This design was run with modified .lib files in place of the original ASAP7 PDK's. Gate delays, capacitances and power were changed (see the excerpt below), so these are not the results of the original ASAP7. The PDK's .lef, .gds and wire RC files are unchanged.

### src/rtl/i2s_pkg.sv
// Purpose : Shared definitions for the I2S receiver and transmitter.
// Contents: default sample width, channel encoding on lrclk and the
//           output-buffer state encoding.
package i2s_pkg;

    // Default bits per PCM sample per channel.
    localparam int I2S_DATA_WIDTH_DEFAULT = 16;

    // Channel selected by lrclk (word select).
    localparam logic LEFT  = 1'b0;
    localparam logic RIGHT = 1'b1;

    // Output buffer state: EMPTY drives pcm_valid low, FULL drives it high.
    typedef enum logic [0:0] {
        ST_EMPTY = 1'b0,
        ST_FULL  = 1'b1
    } out_state_t;

endpackage : i2s_pkg

### src/rtl/i2s_sync_edge.sv
// Purpose : Brings one asynchronous input into the clk domain through a
//           SYNC_STAGES-deep flop chain and registers the result once more
//           so a rising edge can be detected.
// Ports   : clk, rst_n   - system clock, async active-low reset
//           i_async      - asynchronous input
//           o_sync       - synchronized level
//           o_rise       - one-cycle pulse: synchronized level is 1, previous 0
module i2s_sync_edge #(
    parameter int SYNC_STAGES = 2
) (
    input  logic clk,
    input  logic rst_n,
    input  logic i_async,
    output logic o_sync,
    output logic o_rise
);

    logic [SYNC_STAGES-1:0] r_sync;
    logic                   r_prev;

    // Synchronizer chain followed by the edge-detect history flop.
    always_ff @(posedge clk or negedge rst_n) begin
        if (!rst_n) begin
            r_sync <= {SYNC_STAGES{1'b0}};
            r_prev <= 1'b0;
        end else begin
            r_sync <= {r_sync[SYNC_STAGES-2:0], i_async};
            r_prev <= r_sync[SYNC_STAGES-1];
        end
    end

    assign o_sync = r_sync[SYNC_STAGES-1];
    assign o_rise = r_sync[SYNC_STAGES-1] & ~r_prev;

endmodule : i2s_sync_edge

### src/rtl/i2s_receiver.sv
// Purpose : I2S slave receiver. Deserializes left/right words from an
//           external bclk/lrclk/sd stream (MSB first, one-bit lrclk delay),
//           pairs them and hands each stereo pair to a consumer through a
//           valid/ready buffer with a sticky overrun flag.
// Ports   : clk, rst_n            - system clock, async active-low reset
//           i2s_bclk/lrclk/sd     - asynchronous I2S inputs
//           pcm_left/pcm_right    - delivered stereo pair
//           pcm_valid/pcm_ready   - pair handshake
//           overrun / overrun_clr - sticky "pair dropped" flag and its clear
module i2s_receiver
    import i2s_pkg::*;
#(
    parameter int DATA_WIDTH  = I2S_DATA_WIDTH_DEFAULT,
    parameter int SYNC_STAGES = 2
) (
    input  logic                  clk,
    input  logic                  rst_n,
    input  logic                  i2s_bclk,
    input  logic                  i2s_lrclk,
    input  logic                  i2s_sd,
    output logic [DATA_WIDTH-1:0] pcm_left,
    output logic [DATA_WIDTH-1:0] pcm_right,
    output logic                  pcm_valid,
    input  logic                  pcm_ready,
    output logic                  overrun,
    input  logic                  overrun_clr
);

    localparam int            CW       = $clog2(DATA_WIDTH + 1);
    localparam logic [CW-1:0] CNT_FULL = CW'(DATA_WIDTH);
    localparam logic [CW-1:0] CNT_ONE  = CW'(1);
    localparam logic [CW-1:0] CNT_ZERO = CW'(0);

    // Synchronized inputs
    logic w_bclk_sync;
    logic w_bclk_rise;
    logic w_lr_sync;
    logic w_lr_rise_unused;
    logic w_sd_sync;
    logic w_sd_rise_unused;

    // Deserializer state
    logic [CW-1:0]         r_bit_cnt;
    logic [DATA_WIDTH-1:0] r_shift;
    logic [DATA_WIDTH-1:0] r_left_hold;
    logic                  r_left_held;
    logic                  r_lr_prev;

    // Completed pair, valid for one cycle
    logic [DATA_WIDTH-1:0] r_pair_left;
    logic [DATA_WIDTH-1:0] r_pair_right;
    logic                  r_pair_vld;

    // Output buffer
    out_state_t            r_state;
    logic [DATA_WIDTH-1:0] r_pcm_left;
    logic [DATA_WIDTH-1:0] r_pcm_right;
    logic                  r_pcm_valid;
    logic                  r_overrun;

    // Next-bit datapath
    logic [CW-1:0]         w_cnt_next;
    logic [DATA_WIDTH-1:0] w_shift_next;
    logic [DATA_WIDTH-1:0] w_word;
    logic                  w_lr_change;
    logic                  w_drop;

    i2s_sync_edge #(.SYNC_STAGES(SYNC_STAGES)) u_sync_bclk (
        .clk     (clk),
        .rst_n   (rst_n),
        .i_async (i2s_bclk),
        .o_sync  (w_bclk_sync),
        .o_rise  (w_bclk_rise)
    );

    i2s_sync_edge #(.SYNC_STAGES(SYNC_STAGES)) u_sync_lrclk (
        .clk     (clk),
        .rst_n   (rst_n),
        .i_async (i2s_lrclk),
        .o_sync  (w_lr_sync),
        .o_rise  (w_lr_rise_unused)
    );

    i2s_sync_edge #(.SYNC_STAGES(SYNC_STAGES)) u_sync_sd (
        .clk     (clk),
        .rst_n   (rst_n),
        .i_async (i2s_sd),
        .o_sync  (w_sd_sync),
        .o_rise  (w_sd_rise_unused)
    );

    // Shift/count result of the current bclk edge; bits past DATA_WIDTH are ignored.
    always_comb begin
        w_shift_next = r_shift;
        w_cnt_next   = r_bit_cnt;
        if (w_bclk_rise && (r_bit_cnt < CNT_FULL)) begin
            w_shift_next = {r_shift[DATA_WIDTH-2:0], w_sd_sync};
            w_cnt_next   = r_bit_cnt + CNT_ONE;
        end else begin
            w_shift_next = r_shift;
            w_cnt_next   = r_bit_cnt;
        end
    end

    // Short words are left-aligned: the missing LSBs come out as zero.
    assign w_word      = w_shift_next << (CNT_FULL - w_cnt_next);
    assign w_lr_change = w_bclk_rise & (w_lr_sync != r_lr_prev);
    assign w_drop      = (r_state == ST_FULL) & r_pair_vld & ~pcm_ready;

    // Deserializer: accumulate bits, commit a word on each lrclk change and pair left with right.
    always_ff @(posedge clk or negedge rst_n) begin
        if (!rst_n) begin
            r_bit_cnt    <= CNT_ZERO;
            r_shift      <= {DATA_WIDTH{1'b0}};
            r_left_hold  <= {DATA_WIDTH{1'b0}};
            r_left_held  <= 1'b0;
            r_lr_prev    <= LEFT;
            r_pair_left  <= {DATA_WIDTH{1'b0}};
            r_pair_right <= {DATA_WIDTH{1'b0}};
            r_pair_vld   <= 1'b0;
        end else begin
            r_pair_vld <= 1'b0;
            if (w_lr_change) begin
                r_bit_cnt <= CNT_ZERO;
                r_shift   <= {DATA_WIDTH{1'b0}};
                r_lr_prev <= w_lr_sync;
                // A word with no bits before the change edge has no slot behind
                // it (e.g. the first bclk edge after reset with lrclk high):
                // it is discarded and breaks any pending pairing.
                if (r_bit_cnt == CNT_ZERO) begin
                    r_left_held <= 1'b0;
                end else if (r_lr_prev == LEFT) begin
                    r_left_hold <= w_word;
                    r_left_held <= 1'b1;
                end else if (r_left_held) begin
                    r_pair_left  <= r_left_hold;
                    r_pair_right <= w_word;
                    r_pair_vld   <= 1'b1;
                    r_left_held  <= 1'b0;
                end else begin
                    r_left_held <= 1'b0;
                end
            end else if (w_bclk_rise) begin
                r_bit_cnt <= w_cnt_next;
                r_shift   <= w_shift_next;
            end else begin
                r_bit_cnt <= r_bit_cnt;
                r_shift   <= r_shift;
            end
        end
    end

    // Output buffer FSM with sticky overrun; a new drop beats a simultaneous clear.
    always_ff @(posedge clk or negedge rst_n) begin
        if (!rst_n) begin
            r_state     <= ST_EMPTY;
            r_pcm_valid <= 1'b0;
            r_pcm_left  <= {DATA_WIDTH{1'b0}};
            r_pcm_right <= {DATA_WIDTH{1'b0}};
            r_overrun   <= 1'b0;
        end else begin
            r_overrun <= w_drop | (r_overrun & ~overrun_clr);
            case (r_state)
                ST_EMPTY: begin
                    if (r_pair_vld) begin
                        r_pcm_left  <= r_pair_left;
                        r_pcm_right <= r_pair_right;
                        r_pcm_valid <= 1'b1;
                        r_state     <= ST_FULL;
                    end else begin
                        r_pcm_valid <= 1'b0;
                        r_state     <= ST_EMPTY;
                    end
                end
                ST_FULL: begin
                    if (pcm_ready && r_pair_vld) begin
                        // Consumer takes the old pair while the new one lands.
                        r_pcm_left  <= r_pair_left;
                        r_pcm_right <= r_pair_right;
                        r_pcm_valid <= 1'b1;
                        r_state     <= ST_FULL;
                    end else if (pcm_ready) begin
                        r_pcm_valid <= 1'b0;
                        r_state     <= ST_EMPTY;
                    end else begin
                        // Held pair stays stable; any arriving pair is dropped.
                        r_pcm_valid <= 1'b1;
                        r_state     <= ST_FULL;
                    end
                end
                default: begin
                    r_pcm_valid <= 1'b0;
                    r_state     <= ST_EMPTY;
                end
            endcase
        end
    end

    assign pcm_left  = r_pcm_left;
    assign pcm_right = r_pcm_right;
    assign pcm_valid = r_pcm_valid;
    assign overrun   = r_overrun;

endmodule : i2s_receiver

### config.mk
export PLATFORM = asap7
export DESIGN_NAME = i2s_receiver
export DESIGN_NICKNAME = d
export VERILOG_FILES = /design/src/rtl/i2s_pkg.sv /design/src/rtl/i2s_sync_edge.sv /design/src/rtl/i2s_receiver.sv
export SDC_FILE = /design/constraint.sdc
export NUM_CORES = 1
export LEC_CHECK = 0
export BC_NLDM_LIB_FILES = /design/modified/asap7sc7p5t_AO_RVT_FF_nldm_211120.lib /design/modified/asap7sc7p5t_INVBUF_RVT_FF_nldm_220122.lib /design/modified/asap7sc7p5t_OA_RVT_FF_nldm_211120.lib /design/modified/asap7sc7p5t_SIMPLE_RVT_FF_nldm_211120.lib /design/modified/asap7sc7p5t_SEQ_RVT_FF_nldm_220123.lib
export BUFFER_PORTS_ARGS = -buffer_cell BUFx4_ASAP7_75t_R
export CORE_MARGIN = 1
export CORE_UTILIZATION = 50
export CORNER = BC
export CTS_BUF_LIST = BUFx16f_ASAP7_75t_R
export DETAILED_ROUTE_END_ITERATION = 10
export HOLD_SLACK_MARGIN = 10.0
export PLACE_DENSITY_LB_ADDON = 0.12
export SKIP_LAST_GASP = 1
export SLEW_MARGIN = 0
export SYNTH_ARGS = -nofsm -noshare
export SYNTH_HDL_FRONTEND = slang
export SYNTH_SLANG_ARGS = --single-unit
### constraint.sdc
# times in ps, capacitances in fF
create_clock -name clk -period 620 [get_ports clk]
set_input_delay 93 -clock clk [delete_from_list [all_inputs] [get_ports clk]]
set_output_delay 93 -clock clk [all_outputs]
set_load 10 [all_outputs]
### asap7_excerpts/config.mk
# Excerpt of asap7/config.mk
# The design's config.mk overrides what is set with ?=.
export DONT_USE_CELLS          = *x1p*_ASAP7* *xp*_ASAP7*
export DONT_USE_CELLS          += SDF* ICG*
export MIN_ROUTING_LAYER       ?= M2
export MIN_CLK_ROUTING_LAYER   ?= M4
export MAX_ROUTING_LAYER       ?= M7
### asap7_excerpts/tech.lef
# Excerpt of asap7/lef/asap7_tech_1x_201209.lef
LAYER M2
  TYPE ROUTING ;
  DIRECTION HORIZONTAL ;
  WIDTH 0.018 ;
  PITCH 0.045 0.036 ;
END M2
LAYER M3
  TYPE ROUTING ;
  DIRECTION VERTICAL ;
  PITCH 0.036 ;
  WIDTH 0.018 ;
END M3
LAYER M4
  TYPE ROUTING ;
  DIRECTION HORIZONTAL ;
  PITCH 0.048 ;
  WIDTH 0.024 ;
END M4
LAYER M5
  TYPE ROUTING ;
  DIRECTION VERTICAL ;
  PITCH 0.048 ;
  WIDTH 0.024 ;
END M5
LAYER M6
  TYPE ROUTING ;
  DIRECTION HORIZONTAL ;
  PITCH 0.064 ;
  WIDTH 0.032 ;
END M6
LAYER M7
  TYPE ROUTING ;
  DIRECTION VERTICAL ;
  PITCH 0.064 ;
  WIDTH 0.032 ;
  TYPE ROUTING ;
  DIRECTION VERTICAL ;
END M7
# Excerpt of asap7/lef/asap7sc7p5t_28_R_1x_220121a.lef
SITE asap7sc7p5t
  CLASS CORE ;
  SIZE 0.054 BY 0.270 ;
END asap7sc7p5t
### asap7_excerpts/setRC.tcl
# Excerpt of asap7/setRC.tcl
# Resistance in kohm and capacitance in fF, per um of wire. Final timing uses extracted values instead.
set_layer_rc -layer M2 -resistance 4.62311E-02 -capacitance 1.84542E-01
set_layer_rc -layer M3 -resistance 3.63251E-02 -capacitance 1.53955E-01
set_layer_rc -layer M4 -resistance 2.03083E-02 -capacitance 1.89434E-01
set_layer_rc -layer M5 -resistance 1.93005E-02 -capacitance 1.71593E-01
set_layer_rc -layer M6 -resistance 1.18619E-02 -capacitance 1.76146E-01
set_layer_rc -layer M7 -resistance 1.25311E-02 -capacitance 1.47030E-01
set_wire_rc -signal -resistance 3.23151E-02 -capacitance 1.73323E-01
set_wire_rc -clock -resistance 5.13971E-02 -capacitance 1.44549E-01
### asap7_excerpts/modified/cells.lib
/* modified .lib: these are not the original PDK's values */
/* An excerpt, not the whole library; the values are the modified ones that the flow read. Cells:
   for some kinds of gate, the type with the most total area after synthesis of the first run. Some
   cells of the worst setup path after synthesis of the first run are included. Some of that path's
   arcs have their delay table, with only the index points near the path's slews and loads. Of an
   arc's conditions, only those that set its delay on the path are kept. The other tables are
   samples, cut to their first index points. All files have the units and conditions of the first.
   Everything else is left out. */
/* /design/modified/asap7sc7p5t_AO_RVT_FF_nldm_211120.lib (modified) */
library (asap7sc7p5t_AO_RVT_FF_nldm_211120) {
  delay_model : table_lookup;
  capacitive_load_unit (1,ff);
  leakage_power_unit : "1pW";
  time_unit : "1ps";
  voltage_unit : "1V";
  nom_voltage : 0.77;
  lu_table_template (delay_template_7x7_x1) {
    variable_1 : input_net_transition;
    variable_2 : total_output_net_capacitance;
  }
  cell (AO21x1_ASAP7_75t_R) {
    area : 0.08748;
    leakage_power () {
      value : 63.1516;
    }
    pin (Y) {
      direction : output;
      function : "(A1 * A2) + (B)";
      max_capacitance : 46.08;
    }
    pin (A1) {
      direction : input;
      capacitance : 0.570407;
      rise_capacitance : 0.570407;
      fall_capacitance : 0.562669;
    }
    pin (A2) {
      direction : input;
      capacitance : 0.583439;
      rise_capacitance : 0.583439;
      fall_capacitance : 0.583281;
    }
    pin (B) {
      direction : input;
      capacitance : 0.583706;
      rise_capacitance : 0.576673;
      fall_capacitance : 0.583706;
    }
  }
  cell (AO32x1_ASAP7_75t_R) {
    area : 0.11664;
    pin (Y) {
      direction : output;
      function : "(A1 * A2 * A3) + (B1 * B2)";
      max_capacitance : 46.08;
      timing () {
        related_pin : "A2";
        timing_sense : positive_unate;
        timing_type : combinational;
        when : "(A1 * A3 * B1 * !B2)";
        cell_rise (delay_template_7x7_x1) {
          index_1 ("5, 10, 20, 40");
          index_2 ("1.44, 2.88");
          values ( \
            "26.5281, 32.6659", \
            "27.9358, 34.0733", \
            "30.6372, 36.7874", \
            "34.6322, 40.9452" \
          );
        }
      }
    }
    pin (A1) {
      direction : input;
      capacitance : 0.511458;
      rise_capacitance : 0.50695;
      fall_capacitance : 0.511458;
    }
    pin (A2) {
      direction : input;
      capacitance : 0.432158;
      rise_capacitance : 0.432158;
      fall_capacitance : 0.429077;
    }
    pin (A3) {
      direction : input;
      capacitance : 0.476052;
      rise_capacitance : 0.476052;
      fall_capacitance : 0.472725;
    }
    pin (B1) {
      direction : input;
      capacitance : 0.447036;
      rise_capacitance : 0.446346;
      fall_capacitance : 0.447036;
    }
    pin (B2) {
      direction : input;
      capacitance : 0.407642;
      rise_capacitance : 0.407642;
      fall_capacitance : 0.402919;
    }
  }
}
/* /design/modified/asap7sc7p5t_INVBUF_RVT_FF_nldm_220122.lib (modified) */
library (asap7sc7p5t_INVBUF_RVT_FF_nldm_211120) {
  lu_table_template (delay_template_7x7_x1) {
    variable_1 : input_net_transition;
    variable_2 : total_output_net_capacitance;
  }
  cell (BUFx2_ASAP7_75t_R) {
    area : 0.0729;
    leakage_power () {
      value : 108.723;
    }
    pin (Y) {
      direction : output;
      function : "A";
      max_capacitance : 92.16;
    }
    pin (A) {
      direction : input;
      capacitance : 0.727073;
      rise_capacitance : 0.727073;
      fall_capacitance : 0.72665;
    }
  }
  cell (BUFx6f_ASAP7_75t_R) {
    area : 0.1458;
    pin (Y) {
      direction : output;
      function : "A";
      max_capacitance : 184.32;
      timing () {
        related_pin : "A";
        timing_sense : positive_unate;
        timing_type : combinational;
        cell_fall (delay_template_7x7_x1) {
          index_1 ("40, 80, 160");
          index_2 ("5.76, 11.52");
          values ( \
            "38.403, 43.2242", \
            "49.1866, 54.3716", \
            "64.2984, 69.8843" \
          );
        }
      }
    }
    pin (A) {
      direction : input;
      capacitance : 1.67978;
      rise_capacitance : 1.67978;
      fall_capacitance : 1.67532;
    }
  }
  cell (INVx1_ASAP7_75t_R) {
    area : 0.04374;
    leakage_power () {
      value : 46.6412;
    }
    pin (Y) {
      direction : output;
      function : "!A";
      max_capacitance : 46.08;
    }
    pin (A) {
      direction : input;
      capacitance : 0.806785;
      rise_capacitance : 0.80674;
      fall_capacitance : 0.806785;
    }
  }
  cell (INVx2_ASAP7_75t_R) {
    area : 0.05832;
    pin (Y) {
      direction : output;
      function : "!A";
      max_capacitance : 92.16;
      timing () {
        related_pin : "A";
        timing_sense : negative_unate;
        timing_type : combinational;
        cell_rise (delay_template_7x7_x1) {
          index_1 ("40, 80, 160");
          index_2 ("2.88, 5.76, 11.52, 23.04");
          values ( \
            "25.1178, 35.549, 50.9769, 76.7839", \
            "33.8759, 47.7676, 68.6406, 99.8658", \
            "46.0312, 64.825, 93.0456, 134.941" \
          );
        }
      }
    }
    pin (A) {
      direction : input;
      capacitance : 1.55813;
      rise_capacitance : 1.557;
      fall_capacitance : 1.55813;
    }
  }
}
/* /design/modified/asap7sc7p5t_OA_RVT_FF_nldm_211120.lib (modified) */
library (asap7sc7p5t_OA_RVT_FF_nldm_211120) {
  lu_table_template (delay_template_7x7_x1) {
    variable_1 : input_net_transition;
    variable_2 : total_output_net_capacitance;
  }
  power_lut_template (power_template_7x7_x1) {
    variable_1 : input_transition_time;
    variable_2 : total_output_net_capacitance;
  }
  cell (OA21x2_ASAP7_75t_R) {
    area : 0.10206;
    leakage_power () {
      value : 120.761;
    }
    pin (Y) {
      direction : output;
      function : "(A1 * B) + (A2 * B)";
      max_capacitance : 92.16;
      internal_power () {
        related_pin : "B";
        when : "(!A1 * A2)";
        rise_power (power_template_7x7_x1) {
          index_1 ("5, 10");
          index_2 ("1.44, 2.88, 5.76");
          values ( \
            "0.201201, 0.210512, 0.220888", \
            "0.195734, 0.204427, 0.215354" \
          );
        }
      }
    }
    pin (A1) {
      direction : input;
      capacitance : 0.599806;
      rise_capacitance : 0.591816;
      fall_capacitance : 0.599806;
    }
    pin (A2) {
      direction : input;
      capacitance : 0.629035;
      rise_capacitance : 0.629035;
      fall_capacitance : 0.628968;
    }
    pin (B) {
      direction : input;
      capacitance : 0.617231;
      rise_capacitance : 0.617231;
      fall_capacitance : 0.610374;
    }
  }
  cell (OA31x2_ASAP7_75t_R) {
    area : 0.2187;
    pin (Y) {
      direction : output;
      function : "(A1 * B1) + (A2 * B1) + (A3 * B1)";
      max_capacitance : 92.16;
      timing () {
        related_pin : "A1";
        timing_sense : positive_unate;
        timing_type : combinational;
        cell_rise (delay_template_7x7_x1) {
          index_1 ("40, 80");
          index_2 ("1.44, 2.88, 5.76, 11.52");
          values ( \
            "30.8592, 33.5804, 38.0418, 46.3204", \
            "38.2093, 41.0814, 45.8251, 54.1132" \
          );
        }
      }
    }
    pin (A1) {
      direction : input;
      capacitance : 0.947553;
      rise_capacitance : 0.929969;
      fall_capacitance : 0.947553;
    }
    pin (A2) {
      direction : input;
      capacitance : 0.951731;
      rise_capacitance : 0.936296;
      fall_capacitance : 0.951731;
    }
    pin (A3) {
      direction : input;
      capacitance : 1.12393;
      rise_capacitance : 1.12393;
      fall_capacitance : 1.12239;
    }
    pin (B1) {
      direction : input;
      capacitance : 0.539479;
      rise_capacitance : 0.539479;
      fall_capacitance : 0.532181;
    }
  }
}
/* /design/modified/asap7sc7p5t_SIMPLE_RVT_FF_nldm_211120.lib (modified) */
library (asap7sc7p5t_SIMPLE_RVT_FF_nldm_250407) {
  lu_table_template (delay_template_7x7) {
    variable_1 : input_net_transition;
    variable_2 : total_output_net_capacitance;
  }
  power_lut_template (power_template_7x7) {
    variable_1 : input_transition_time;
    variable_2 : total_output_net_capacitance;
  }
  cell (AND4x1_ASAP7_75t_R) {
    area : 0.10206;
    cell_leakage_power : 49.2877;
    leakage_power () {
      value : 49.2877;
    }
    pin (Y) {
      direction : output;
      function : "(A * B * C * D)";
      max_capacitance : 46.08;
      timing () {
        related_pin : "A";
        timing_sense : positive_unate;
        timing_type : combinational;
        cell_rise (delay_template_7x7) {
          index_1 ("5, 10");
          index_2 ("0.72, 1.44");
          values ( \
            "27.7901, 32.0026", \
            "29.4802, 33.6908" \
          );
        }
      }
    }
    pin (A) {
      direction : input;
      capacitance : 0.762804;
      rise_capacitance : 0.76141;
      fall_capacitance : 0.762804;
    }
    pin (B) {
      direction : input;
      capacitance : 0.712076;
      rise_capacitance : 0.712076;
      fall_capacitance : 0.699847;
    }
    pin (C) {
      direction : input;
      capacitance : 0.710049;
      rise_capacitance : 0.710049;
      fall_capacitance : 0.696733;
    }
    pin (D) {
      direction : input;
      capacitance : 0.730865;
      rise_capacitance : 0.730865;
      fall_capacitance : 0.716704;
    }
  }
  cell (NAND2x1_ASAP7_75t_R) {
    area : 0.08748;
    cell_leakage_power : 54.7671;
    leakage_power () {
      value : 54.7671;
    }
    pin (Y) {
      direction : output;
      function : "(!A) + (!B)";
      max_capacitance : 46.08;
      timing () {
        related_pin : "A";
        timing_sense : negative_unate;
        timing_type : combinational;
        cell_rise (delay_template_7x7) {
          index_1 ("5, 10");
          index_2 ("0.72, 1.44, 2.88");
          values ( \
            "8.60798, 10.8305, 15.1507", \
            "10.4273, 12.6631, 17.0127" \
          );
        }
      }
      internal_power () {
        related_pin : "B";
        rise_power (power_template_7x7) {
          index_1 ("5, 10");
          index_2 ("0.72, 1.44");
          values ( \
            "0.253812, 0.277499", \
            "0.231492, 0.252042" \
          );
        }
      }
    }
    pin (A) {
      direction : input;
      capacitance : 1.03582;
      rise_capacitance : 1.03582;
      fall_capacitance : 1.0035;
    }
    pin (B) {
      direction : input;
      capacitance : 1.03733;
      rise_capacitance : 1.03578;
      fall_capacitance : 1.03733;
    }
  }
  cell (NOR2x1_ASAP7_75t_R) {
    area : 0.08748;
    cell_leakage_power : 42.2031;
    leakage_power () {
      value : 42.2031;
    }
    pin (Y) {
      direction : output;
      function : "(!A * !B)";
      max_capacitance : 46.08;
      timing () {
        related_pin : "A";
        timing_sense : negative_unate;
        timing_type : combinational;
        cell_rise (delay_template_7x7) {
          index_1 ("5, 10, 20");
          index_2 ("0.72, 1.44");
          values ( \
            "8.51189, 10.8817", \
            "10.0408, 12.4863", \
            "12.0106, 14.9263" \
          );
        }
      }
    }
    pin (A) {
      direction : input;
      capacitance : 1.39448;
      rise_capacitance : 1.34752;
      fall_capacitance : 1.39448;
    }
    pin (B) {
      direction : input;
      capacitance : 1.41336;
      rise_capacitance : 1.41336;
      fall_capacitance : 1.41085;
    }
  }
  cell (OR3x1_ASAP7_75t_R) {
    area : 0.08748;
    cell_leakage_power : 58.9734;
    leakage_power () {
      value : 58.9734;
    }
    pin (Y) {
      direction : output;
      function : "(A) + (B) + (C)";
      max_capacitance : 46.08;
      timing () {
        related_pin : "A";
        timing_sense : positive_unate;
        timing_type : combinational;
        cell_rise (delay_template_7x7) {
          index_1 ("5, 10, 20");
          index_2 ("0.72, 1.44, 2.88");
          values ( \
            "13.3806, 16.1686, 21.3942", \
            "15.2655, 18.057, 23.2927", \
            "17.8402, 20.6719, 25.9793" \
          );
        }
      }
    }
    pin (A) {
      direction : input;
      capacitance : 0.588326;
      rise_capacitance : 0.588326;
      fall_capacitance : 0.58722;
    }
    pin (B) {
      direction : input;
      capacitance : 0.551868;
      rise_capacitance : 0.541314;
      fall_capacitance : 0.551868;
    }
    pin (C) {
      direction : input;
      capacitance : 0.581641;
      rise_capacitance : 0.569847;
      fall_capacitance : 0.581641;
    }
  }
  cell (TIEHIx1_ASAP7_75t_R) {
    area : 0.04374;
    cell_leakage_power : 0.639986;
    leakage_power () {
      value : 0.639986;
    }
    pin (H) {
      direction : output;
      function : "1";
    }
  }
  cell (XNOR2x2_ASAP7_75t_R) {
    area : 0.16038;
    cell_leakage_power : 160.54;
    leakage_power () {
      value : 160.54;
    }
    pin (Y) {
      direction : output;
      function : "(A * B) + (!A * !B)";
      max_capacitance : 92.16;
      timing () {
        related_pin : "B";
        timing_sense : negative_unate;
        timing_type : combinational;
        when : "!A";
        cell_fall (delay_template_7x7) {
          index_1 ("20, 40");
          index_2 ("11.52, 23.04");
          values ( \
            "60.7849, 80.6741", \
            "64.5202, 84.4207" \
          );
        }
      }
    }
    pin (A) {
      direction : input;
      capacitance : 1.01731;
      rise_capacitance : 1.01128;
      fall_capacitance : 1.01731;
    }
    pin (B) {
      direction : input;
      capacitance : 0.95348;
      rise_capacitance : 0.95348;
      fall_capacitance : 0.863124;
    }
  }
}
/* /design/modified/asap7sc7p5t_SEQ_RVT_FF_nldm_220123.lib (modified) */
library (asap7sc7p5t_SEQ_RVT_FF_nldm_220123) {
  lu_table_template (delay_template_7x7) {
    variable_1 : input_net_transition;
    variable_2 : total_output_net_capacitance;
  }
  power_lut_template (passive_power_template_7x1) {
    variable_1 : input_transition_time;
  }
  cell (DFFASRHQNx1_ASAP7_75t_R) {
    area : 0.37908;
    leakage_power () {
      value : 135.376;
    }
    pin (QN) {
      direction : output;
      function : "IQN";
      max_capacitance : 46.08;
      timing () {
        related_pin : "CLK";
        timing_sense : non_unate;
        timing_type : rising_edge;
        cell_fall (delay_template_7x7) {
          index_1 ("5, 10");
          index_2 ("2.88, 5.76");
          values ( \
            "64.5241, 77.8181", \
            "66.6464, 79.9364" \
          );
        }
      }
    }
    pin (CLK) {
      direction : input;
      capacitance : 0.644035;
      rise_capacitance : 0.644035;
      fall_capacitance : 0.643786;
      internal_power () {
        when : "(!D * !RESETN * !SETN * !QN)";
        rise_power (passive_power_template_7x1) {
          index_1 ("5, 10, 20");
          values ( \
            "0.49506, 0.487897, 0.480959" \
          );
        }
      }
    }
    pin (D) {
      direction : input;
      capacitance : 0.797989;
      rise_capacitance : 0.797989;
      fall_capacitance : 0.794254;
    }
    pin (RESETN) {
      direction : input;
      capacitance : 1.02772;
      rise_capacitance : 1.02772;
      fall_capacitance : 1.02439;
    }
    pin (SETN) {
      direction : input;
      capacitance : 1.49051;
      rise_capacitance : 1.4875;
      fall_capacitance : 1.49051;
    }
    ff (IQN,IQNN) {
      clear : "!SETN";
      clocked_on : "CLK";
      next_state : "!D";
      preset : "!RESETN";
    }
  }
}
Results with the modified .lib:
* Yosys cells after proc, flatten, opt, wreduce, memory -nomap -nowiden
Index checks and enable logic that the tools add are counted.
** Word-level totals
- Output and inout port bits :: 34
- Logic and storage cells :: 64
- Register bits after elaboration :: 113
** Operators by class
- Reduce and logical (&&, ||, !) cells :: 7
- Multiplexer cells :: 22
- Shift operators :: 1
- Bitwise logic cells :: 12
- $lt $le $gt $ge :: 1
- Eq/ne operators :: 3
- Add/sub/neg operators :: 2
** Operators with widths (number)
- $mux W16 :: 7
- $pmux W16 S2 :: 2
- $shl A16 B5 Y16 :: 1
- $mux W5 :: 3
- $mux W1 :: 9
- $not A1 Y1 :: 6
- $add A5 B1 Y5 const B :: 1
- $and A1 B1 Y1 :: 5
- $logic_not A5 Y1 :: 1
- $lt A5 B5 Y1 const B :: 1
- $sub A5 B5 Y5 const A :: 1
- $reduce_and A4 Y1 :: 1
- $reduce_and A3 Y1 :: 1
- $logic_and A1 B1 Y1 :: 2
- $ne A2 B1 Y1 const B :: 1
- $ne A2 B2 Y1 const B :: 1
- $pmux W1 S2 :: 1
- $reduce_and A2 Y1 :: 1
- $reduce_bool A2 Y1 :: 1
- $ne A1 B1 Y1 :: 1
- $or A1 B1 Y1 :: 1

* Logic depth before layout (Yosys ltp)
Gate-level depths: netlist of the first run.
- Depth after elaboration :: 6
- Gate-level depth with buffers :: 9
- Mapped depth without buffers :: 7

* Modules after synthesis
From an unflattened synthesis of the first run, not the netlist that was laid out.
** Unflattened totals
- Cells, all modules :: 609
- Area, all modules :: 91.839 um^2
** Modules (own cells, without submodules)
- i2s_receiver :: area an instance 87.509 um^2, cells each 588, instances 1, sequential area each 40.182 um^2
- i2s_sync_edge :: area an instance 1.443 um^2, cells each 7, instances 3, sequential area each 1.137 um^2

* Least setup slack after synthesis of the first run
OpenSTA, ideal clock, no wires.
- Path kind :: register -> register
- Start :: reg r_bit_cnt[4]
- End :: reg r_left_hold[11]
- Arrival :: 358.0 ps
- Stages on the path, launching flop included :: 9
- Clock period less this slack :: 378.5 ps
- Data required time :: 599.5 ps
- Path buffers :: 1
- Path slack :: 241.5 ps
- Cell sequence :: DFFASRHQNx1 -> INVx2 -> OA31x2 -> XNOR2x2 -> BUFx6f -> OA211x2 -> NOR2x1 -> AO32x1 -> OA31x2
** On the way
- Longest elaborated chain between the ends :: 5
- Elaborated cells on any way between the ends :: 10
- Those cells by class :: add/sub: 2; order compare: 1; shift: 1; mux: 2; bitwise: 1; reduce/logical: 3
** RTL lines
- start, declared :: RTL line i2s_receiver.sv:43 : logic [CW-1:0] r_bit_cnt;
- start signal, assigned :: RTL line i2s_receiver.sv:144 : r_bit_cnt <= w_cnt_next;
- start signal, assigned :: RTL line i2s_receiver.sv:147 : r_bit_cnt <= r_bit_cnt;
- $lt A5 B5 Y1 :: RTL line i2s_receiver.sv:96 : if (w_bclk_rise && (r_bit_cnt < CNT_FULL)) begin
- $logic_and A1 B1 Y1 :: RTL line i2s_receiver.sv:96
- $mux W5 :: RTL line i2s_receiver.sv:96
- $sub A5 B5 Y5 :: RTL line i2s_receiver.sv:106 : assign w_word = w_shift_next << (CNT_FULL - w_cnt_next);
- $shl A16 B5 Y16 :: RTL line i2s_receiver.sv:106
- end signal, assigned :: RTL line i2s_receiver.sv:115 : r_left_hold <= {DATA_WIDTH{1'b0}};
- end signal, assigned :: RTL line i2s_receiver.sv:133 : r_left_hold <= w_word;
- end, declared :: RTL line i2s_receiver.sv:45 : logic [DATA_WIDTH-1:0] r_left_hold;
Several ways; a longest one is shown, not always the timed one.
A chain may end at the register's enable or synchronous reset.

* Final worst setup path of the first run
- Start :: reg u_sync_bclk.r_sync[1]
- End :: reg r_left_hold[6]
** On the way
- Longest elaborated chain between the ends :: 5
- Elaborated cells on any way between the ends :: 8
- Those cells by class :: add/sub: 1; shift: 1; mux: 2; bitwise: 2; reduce/logical: 2
** RTL lines
- start, declared :: RTL line i2s_sync_edge.sv:18 : logic [SYNC_STAGES-1:0] r_sync;
- start signal, assigned :: RTL line i2s_sync_edge.sv:24 : r_sync <= {SYNC_STAGES{1'b0}};
- start signal, assigned :: RTL line i2s_sync_edge.sv:27 : r_sync <= {r_sync[SYNC_STAGES-2:0], i_async};
- $and A1 B1 Y1 * :: RTL line i2s_sync_edge.sv:33 : assign o_rise = r_sync[SYNC_STAGES-1] & ~r_prev;
- $logic_and A1 B1 Y1 :: RTL line i2s_receiver.sv:96
- $mux W5 :: RTL line i2s_receiver.sv:96
- $sub A5 B5 Y5 :: RTL line i2s_receiver.sv:106
- $shl A16 B5 Y16 :: RTL line i2s_receiver.sv:106
Mark *: on every way between the ends. The rest lies on a longest branch, timed or not.

* The excerpt's cells in the synthesized netlist of the first run
** Cells by type
- DFFASRHQNx1 :: number 113, area of all instances 42.836 um^2
- OA21x2 :: number 58, area of all instances 5.919 um^2
- NAND2x1 :: number 57, area of all instances 4.986 um^2
- NOR2x1 :: number 39, area of all instances 3.412 um^2
- OA31x2 :: number 15, area of all instances 3.280 um^2
- INVx1 :: number 64, area of all instances 2.799 um^2
- AND4x1 :: number 27, area of all instances 2.756 um^2
- OR3x1 :: number 29, area of all instances 2.537 um^2
- AO21x1 :: number 24, area of all instances 2.100 um^2
- BUFx2 :: number 24, area of all instances 1.750 um^2
- XNOR2x2 :: number 8, area of all instances 1.283 um^2
- BUFx6f :: number 7, area of all instances 1.021 um^2
- AO32x1 :: number 7, area of all instances 0.816 um^2
- INVx2 :: number 2, area of all instances 0.117 um^2
- TIEHIx1 :: number 1, area of all instances 0.044 um^2
- other types (26) :: number 160, area of all instances 18.327 um^2
- all cells :: number 635, area of all instances 93.983 um^2

* Worst setup path after synthesis of the first run, arc by arc
OpenSTA, ideal clock, no wires.
** Start of the path
- Path kind :: register -> register
- Clock arrival at the launching flip-flop :: 0.0 ps
** Arcs
- DFFASRHQNx1 :: pins CLK to QN, edges rise to fall, slew at the input 0.0 ps, output load 4.85 fF, arc delay 71.5 ps, arrival at the output 71.5 ps
- INVx2 :: pins A to Y, edges fall to rise, slew at the input 49.9 ps, output load 7.29 fF, arc delay 43.0 ps, arrival at the output 114.5 ps
- OA31x2 :: pins A1 to Y, edges rise to rise, slew at the input 54.5 ps, output load 4.92 fF, arc delay 39.5 ps, arrival at the output 154.0 ps
- XNOR2x2 :: pins B to Y, edges rise to fall, slew at the input 20.5 ps, output load 11.86 fF, arc delay 61.5 ps, arrival at the output 215.5 ps
- BUFx6f :: pins A to Y, edges fall to fall, slew at the input 49.4 ps, output load 9.01 fF, arc delay 43.7 ps, arrival at the output 259.2 ps
- OA211x2 :: pins C to Y, edges fall to fall, slew at the input 21.2 ps, output load 1.39 fF, arc delay 32.3 ps, arrival at the output 291.5 ps
- NOR2x1 :: pins A to Y, edges fall to rise, slew at the input 11.2 ps, output load 1.09 fF, arc delay 11.5 ps, arrival at the output 303.0 ps
- AO32x1 :: pins A2 to Y, edges rise to rise, slew at the input 13.8 ps, output load 2.25 fF, arc delay 32.4 ps, arrival at the output 335.5 ps
- OA31x2 :: pins A3 to Y, edges rise to rise, slew at the input 25.9 ps, output load 0.80 fF, arc delay 22.5 ps, arrival at the output 358.0 ps
** End of the path
- Arrival :: 358.0 ps
- Data required time :: 599.5 ps
- Path slack :: 241.5 ps

Results with the modified .lib:
==> results.cfg, run 1 <==
[detailed_routing]
vias = 6343
wl_per_cell_um = 2.05
viasPerCell = 7.18
dr.pass1.iters = 6
first_iter_violations = 164
drc = 0
drtAntennaViolNets = 0
wirelength_mm = 1.81

[timing]
fin_tns_setup_ps = 0
hold_violations = 0
worst_pin_slew_ps = 222
period_minus_slack_ps = 487
rsz0062_at_grt = no
setup_violations = 0
relSlewSlack_pct = 30.6
clock-skew-final_ps = 11.0
drv_slew = 0
finalCritPeriodShare_pct = 78.5
hold_slack_ps = 12.0
fmax_ghz = 2.06

[clocking]
path_clk_slew_ps = 16
cts_root_buf = BUFx16f
cts.sink_count = 113
cts_buffers = 17
cts_max_level = 4
insertion_delay_ps = 92
cts.path.max_buffers = 2
cts_tree = built

[floorplan]
start_util_pct = 51.0
die-area_sq_um = 247
fp.dieH_um = 15.7
row_count = 50
io_pins = 41
core_area_sq_um = 184
die_w_um = 15.7

[finish]
drive_gt1_share_pct = 29.3
nNetsFinal = 778
num_antenna_cells = 0
area_growth_pct = 16.5

[logic_synthesis]
postSynthAreaPerCell_sq_um = 0.148
synth_area_sq_um = 94.0
ys_seq_area_share_pct = 45.6
yosysUniqueCellTypes = 41
ys_warn_count = 1
ys_async_sr_fraction_pct = 100
ys.flop_type = DFFASRHQNx1
syn_inst = 635
ys_seq_elements = 113

[place]
portBuffers = 40
finalWeightedCongestion = 0.612
dp_hpwl_mm = 1.30

[global_routing]
overflow = 0
grt_max_degree = 68
grt_pass1_wl_mm = 2.94
grt_usage_pct = 9.30
grt_pass1_vias = 5876

[setup_path]
cp.arrival_ps = 551
required_ps = 685
crit_type = flip-flop to flip-flop
crit_fanout = 24
crit_path_start_kind = flip-flop
crit_path_end_kind = flip-flop

[power]
leakagePower_uw = 0.0502
vdd_drop_max_uv = 3880
total_power_uw = 1760
powerDensity_nw_per_um2 = 16000

[run_status]
status = complete, no violations

[job]
cap_violations = 0

[worst_hold_path]
min_path_type = input pin to flip-flop
-- area by class of cell --
class                           instances  area [sq um]
Clock inverter                         14         0.919
Multi-Input combinational cell        410          44.1
Tie cell                              113          4.94
Timing Repair Buffer                   47          4.68
Fill cell                             946          75.0
Tap cell                              100          2.92
Inverter                               69          3.25
Clock buffer                           18          5.77
Sequential cell                       113          42.8
-- power by group --
part | switching, uW | total (uW) | internal, uW
sequential | 62.4 | 586 | 524
combinational | 386 | 668 | 282
clock | 170 | 501 | 331
total | 619 | 1760 | 1140
-- sequential cells by signal, indices dropped and copies added, names as in the netlist --
signal / flops
r_pair_left: 16
r_shift: 16
pcm_right: 16
pcm_valid: 1
r_bit_cnt: 5
r_pair_vld: 1
u_sync_sd.r_sync: 2
u_sync_bclk.r_prev: 1
r_left_held: 1
pcm_left: 16
overrun: 1
u_sync_lrclk.r_sync: 2
r_lr_prev: 1
u_sync_bclk.r_sync: 2
r_pair_right: 16
r_left_hold: 16
-- cells by family (layout without fill, tap and decap cells) --
logic type,Yosys count,after routing,synth area share (%)
XOR/XNOR,8,8,1.37
flip-flops,113,113,45.6
AND/OR/NAND/NOR,228,228,22.1
other,1,113,0.0465
AO/OA/AOI/OAI,174,174,23.4
buffers and inverters,111,148,7.46
-- layout by cell type, fill, tap and decap left out, drive strengths merged --
cell type	netlist	final
AO31	5	5
AO221	3	3
NOR2	39	39
AND4	27	27
DFFASRHQN	113	113
BUF	42	65
AND3	17	17
AND5	1	1
XNOR2	8	8
INV	69	83
OAI21	5	5
NAND2	58	58
AOI211	5	5
AND2	29	29
AO32	7	7
OR3	29	29
AO211	1	1
NOR3	1	1
AO22	6	6
OA31	15	15
AOI21	13	13
OAI22	16	16
OR5	1	1
OR4	16	16
OA211	12	12
TIEHI	1	113
OA21	58	58
AO21	25	25
OR2	10	10
OA33	3	3
-- Yosys cell counts, types with 12 or more instances --
library cell	instances	area, sq um
OA211x2	12	1.40
AO21x1	24	2.10
OA31x2	15	3.28
AND3x1	16	1.40
NAND2x1	57	4.99
AOI21x1	13	1.52
INVx1	64	2.80
OAI22x1	16	2.33
DFFASRHQNx1	113	42.8
OR4x1	16	1.63
NOR2x1	39	3.41
BUFx2	24	1.75
OA21x2	58	5.92
AND4x1	27	2.76
OR3x1	29	2.54
AND2x2	29	2.54
-- timing repair --
action	4_1_cts	5_1_grt
hold buffers	0	2
hold endpoints to repair	0	2
gates resized for setup	0	0
setup buffers	0	0
setup endpoints to repair	0	0
-- through the flow --
stage | worst slack, ps | util, % | area (sq um) | instances
3_3_place_gp | 159 | 55.6 | 103 | 850
4_1_cts | 149 | 59.3 | 109 | 882
5_1_grt | 131 | 59.4 | 109 | 884
2_1_floorplan | 242 | - | 98.9 | 747
6_report | 133 | 59.4 | 109 | 884
3_5_place_dp | 156 | 55.6 | 103 | 850
-- per-layer routing --
layer | GRT usage, % | wire (um) | up-vias
M5 | 2.22 | 31 | 4
M6 | 0 | 6 | 0
M1 | - | - | 2365
M3 | 19.0 | 942 | 333
M4 | 2.49 | 141 | 43
M7 | 0 | 0 | -
M2 | 21.6 | 691 | 3598
-- worst paths after layout --
| check | startpoint | end | slack [ps] | cells after the start |
|---|---|---|---|---|
| worst max-delay path | u_sync_bclk.r_sync[1] | r_left_hold[6] | 133 | 5 |
| worst min-delay path | i2s_lrclk | u_sync_lrclk.r_sync[0] | 12 | 1 |
| worst max register to register | u_sync_bclk.r_sync[1] | r_left_hold[6] | 133 | 5 |
| worst min register to register | u_sync_bclk.r_sync[0] | u_sync_bclk.r_sync[1] | 47 | 1 |
| max in group asynchronous | rst_n | r_left_hold[14] | 411 | 2 |
| min in group asynchronous | rst_n | pcm_left[15] | 31 | 1 |
-- worst max-delay path: stages, from the launching register on --
cell and delay, ps:
DFFASRHQNx1 108, INVx5 60, AND2x2 87, AND4x1 108, AND2x2 49, AO32x1 27
(Power assumes the default switching activity.)
==> run 2, diff against run 1 <==
--- a/config.mk
+++ b/config.mk
@@ -5,6 +5,7 @@
 export SDC_FILE = /design/constraint.sdc
 export NUM_CORES = 1
 export LEC_CHECK = 0
+export ABC_AREA = 1
 export BC_NLDM_LIB_FILES = /design/modified/asap7sc7p5t_AO_RVT_FF_nldm_211120.lib /design/modified/asap7sc7p5t_INVBUF_RVT_FF_nldm_220122.lib /design/modified/asap7sc7p5t_OA_RVT_FF_nldm_211120.lib /design/modified/asap7sc7p5t_SIMPLE_RVT_FF_nldm_211120.lib /design/modified/asap7sc7p5t_SEQ_RVT_FF_nldm_220123.lib
 export BUFFER_PORTS_ARGS = -buffer_cell BUFx4_ASAP7_75t_R
 export CORE_MARGIN = 1
==> constraint.sdc (replaced) <==
# times in ps, capacitances in fF
create_clock -name clk -period 503 [get_ports clk]
set_input_delay 75.45 -clock clk [delete_from_list [all_inputs] [get_ports clk]]
set_output_delay 75.45 -clock clk [all_outputs]
set_load 10 [all_outputs]
Results with the modified .lib:
==> run 2 against run 1 <==
Effect of this change: critical path type unchanged; area after synthesis is 4.2% higher; non-clock buffer count is 12 higher; routed wire length is 12% lower; clock power is 34% higher; die area is 3.6% higher; worst hold slack better by 5.1 ps; synthesized cell count is 12% higher.
==> results.cfg, run 2 <==
[run_status]
status = complete, no violations

[timing]
fin_tns_setup_ps = 0
hold_slack_ps = 17.2
setup_violations = 0
worst_pin_slew_ps = 256
clock-skew-final_ps = 6.98
rsz0062_at_grt = no
hold_violations = 0
period_minus_slack_ps = 438
finalCritPeriodShare_pct = 87.0
drv_slew = 0
fmax_ghz = 2.28
relSlewSlack_pct = 20.0

[logic_synthesis]
synth_area_leaders = DFFASRHQNx1 (44%), OAI21x1 (17%), NAND2x1 (8.3%)
syn_inst = 712
ys_warn_count = 1
synth_area_sq_um = 97.9
ys.flop_type = DFFASRHQNx1
yosysUniqueCellTypes = 30
ys_async_sr_fraction_pct = 100
postSynthAreaPerCell_sq_um = 0.137
synthTopCellsByCount = OAI21x1 (145), DFFASRHQNx1 (113), INVx1 (100)
ys_seq_area_share_pct = 43.8
synth_top_cell_area_share_pct = 43.8
synth_area_leader_cell = DFFASRHQNx1
synth.most_common_cell = OAI21x1
ys_seq_elements = 113

[power]
vdd_drop_max_uv = 5780
leakagePower_uw = 0.0559
combPwrFrac_pct = 40.2
p_seq_share_pct = 30.5
swShare_pct = 40.0
p_int_uw = 1380
power.share.clock_pct = 29.3
powerDensity_nw_per_um2 = 19900
switching_power_uw = 918

[clocking]
post-cts-setup-buffer-count = 0
cts-resized-gates = 0
cts_root_buf = BUFx16f
cts.sink_count = 113
cts_buffers = 17
cts_tree = built
insertion_delay_ps = 89
cts_max_level = 4
path_clk_slew_ps = 19
cts.path.max_buffers = 2

[setup_path]
crit_family = buffers and inverters
slowest_stage = DFFASRHQNx1
worst-path-buf-inv = 3
required_ps = 568
path_cells = INVx1 > OA21x2 > OAI21x1 > NAND2x2 > BUFx3 > NAND2x1 > INVx1 > OAI21x1 > AOI21x1 > OAI21x1 > OAI21x1
cp.arrival_ps = 503
crit_path_end_kind = flip-flop
crit_path_start_kind = flip-flop
crit_fanout = 24
crit_path_frequent_cell = OAI21x1
slowest_delay_ps = 96
crit_type = flip-flop to flip-flop

[place]
place_area_sq_um = 107
finalWeightedCongestion = 0.532
dp_hpwl_mm = 1.21
portBuffers = 40

[finish]
area_growth_pct = 17.7
stdcell_area_sq_um = 115
num_antenna_cells = 0
drive_gt1_share_pct = 17.3
fin_util_pct = 60.1
nNetsFinal = 869
layout_commonest_cell = OAI21x1
final_cell_mix = OAI21x1 (145), DFFASRHQNx1 (113), TIEHIx1 (113)

[detailed_routing]
drtAntennaViolNets = 0
viasPerCell = 6.20
first_iter_violations = 132
wirelength_mm = 1.59
drc = 0
dr.pass1.iters = 4
wl_per_cell_um = 1.63
vias = 6059

[global_routing]
grt_max_degree = 73
grt_pass1_vias = 5676
grt_usage_pct = 7.98
grt_pass1_wl_mm = 2.72
overflow = 0

[floorplan]
die-area_sq_um = 256
core_area_sq_um = 192
die_w_um = 16.0
row_count = 51
io_pins = 41
start_util_pct = 51.0
fp.dieH_um = 16.0

[worst_hold_path]
min_path_type = input pin to flip-flop

[job]
cap_violations = 0
run 2: cell count changes in the layout (fill, tap and decap cells not counted), sizes merged, moves of 12 or more:
cell and change:
AO21 +28, AND4 -27, NOR2 +42, AND3 -16
BUF +13, OA211 -12, OAI21 +140, OA31 -15
OA21 -54, OAI22 -14, OR4 -14, INV +35
NAND2 +41, OR3 -28
run 2: cell type report:
type	count	area, sq um
clock buffer	19	6.09
clock inverter	13	1.41
tap	102	2.97
inverter	106	4.80
multi-input combinational	452	46.1
timing repair buffer	59	6.07
fill	1035	76.6
sequential	113	42.8
tie	113	4.94
run 2: metrics by stage:
stage	power [uW]	instances	setup WS, ps
2_1_floorplan	1530	824	136
3_3_place_gp	1630	942	79.8
3_5_place_dp	1640	942	75.1
4_1_cts	2310	977	67.7
5_1_grt	2360	977	49.1
6_report	2290	977	65.3
run 2: path summary, 6_finish.rpt:
path | start | to | slack, ps | cells past startpoint
hold reg to reg | u_sync_lrclk.r_sync[0] | u_sync_lrclk.r_sync[1] | 43 | 1
min in group asynchronous | rst_n | pcm_left[10] | 17 | 1
setup / recovery | r_bit_cnt[0] | r_pair_right[11] | 65 | 11
setup reg to reg | r_bit_cnt[0] | r_pair_right[11] | 65 | 11
max in group asynchronous | rst_n | r_pair_left[15] | 362 | 2
hold / removal | i2s_bclk | u_sync_bclk.r_sync[0] | 17 | 2
run 2: what timing repair did:
item / CTS / global route
hold buffers: 3 / 0
hold endpoints to repair: 3 / 0
endpoints found under the setup margin: 0 / 0
run 2: per-layer routing:
| layer | vias to the layer above | wire length (um) | GRT usage, % |
|---|---|---|---|
| M4 | 39 | 76 | 1.98 |
| M6 | 0 | 0 | 0 |
| M3 | 190 | 825 | 16.2 |
| M1 | 2425 | - | - |
| M5 | 0 | 33 | 2.12 |
| M7 | - | 0 | 0 |
| M2 | 3405 | 657 | 18.7 |
run 2: kinds of logic after synthesis:
family | after synthesis | synth area share [%]
other | 1 | 0.0447
AND/OR/NAND/NOR | 224 | 21.3
AO/OA/AOI/OAI | 224 | 25.1
flip-flops | 113 | 43.8
buffers and inverters | 146 | 9.13
XOR/XNOR | 4 | 0.655
run 2: power by group through the flow:
stage          registers [uW]  logic, uW  clock network (uW)
2_1_floorplan             703        826                   0
3_3_place_gp              713        920                   0
3_5_place_dp              715        926                   0
4_1_cts                   702        930                 676
5_1_grt                   706        962                 691
6_report                  701        923                 671
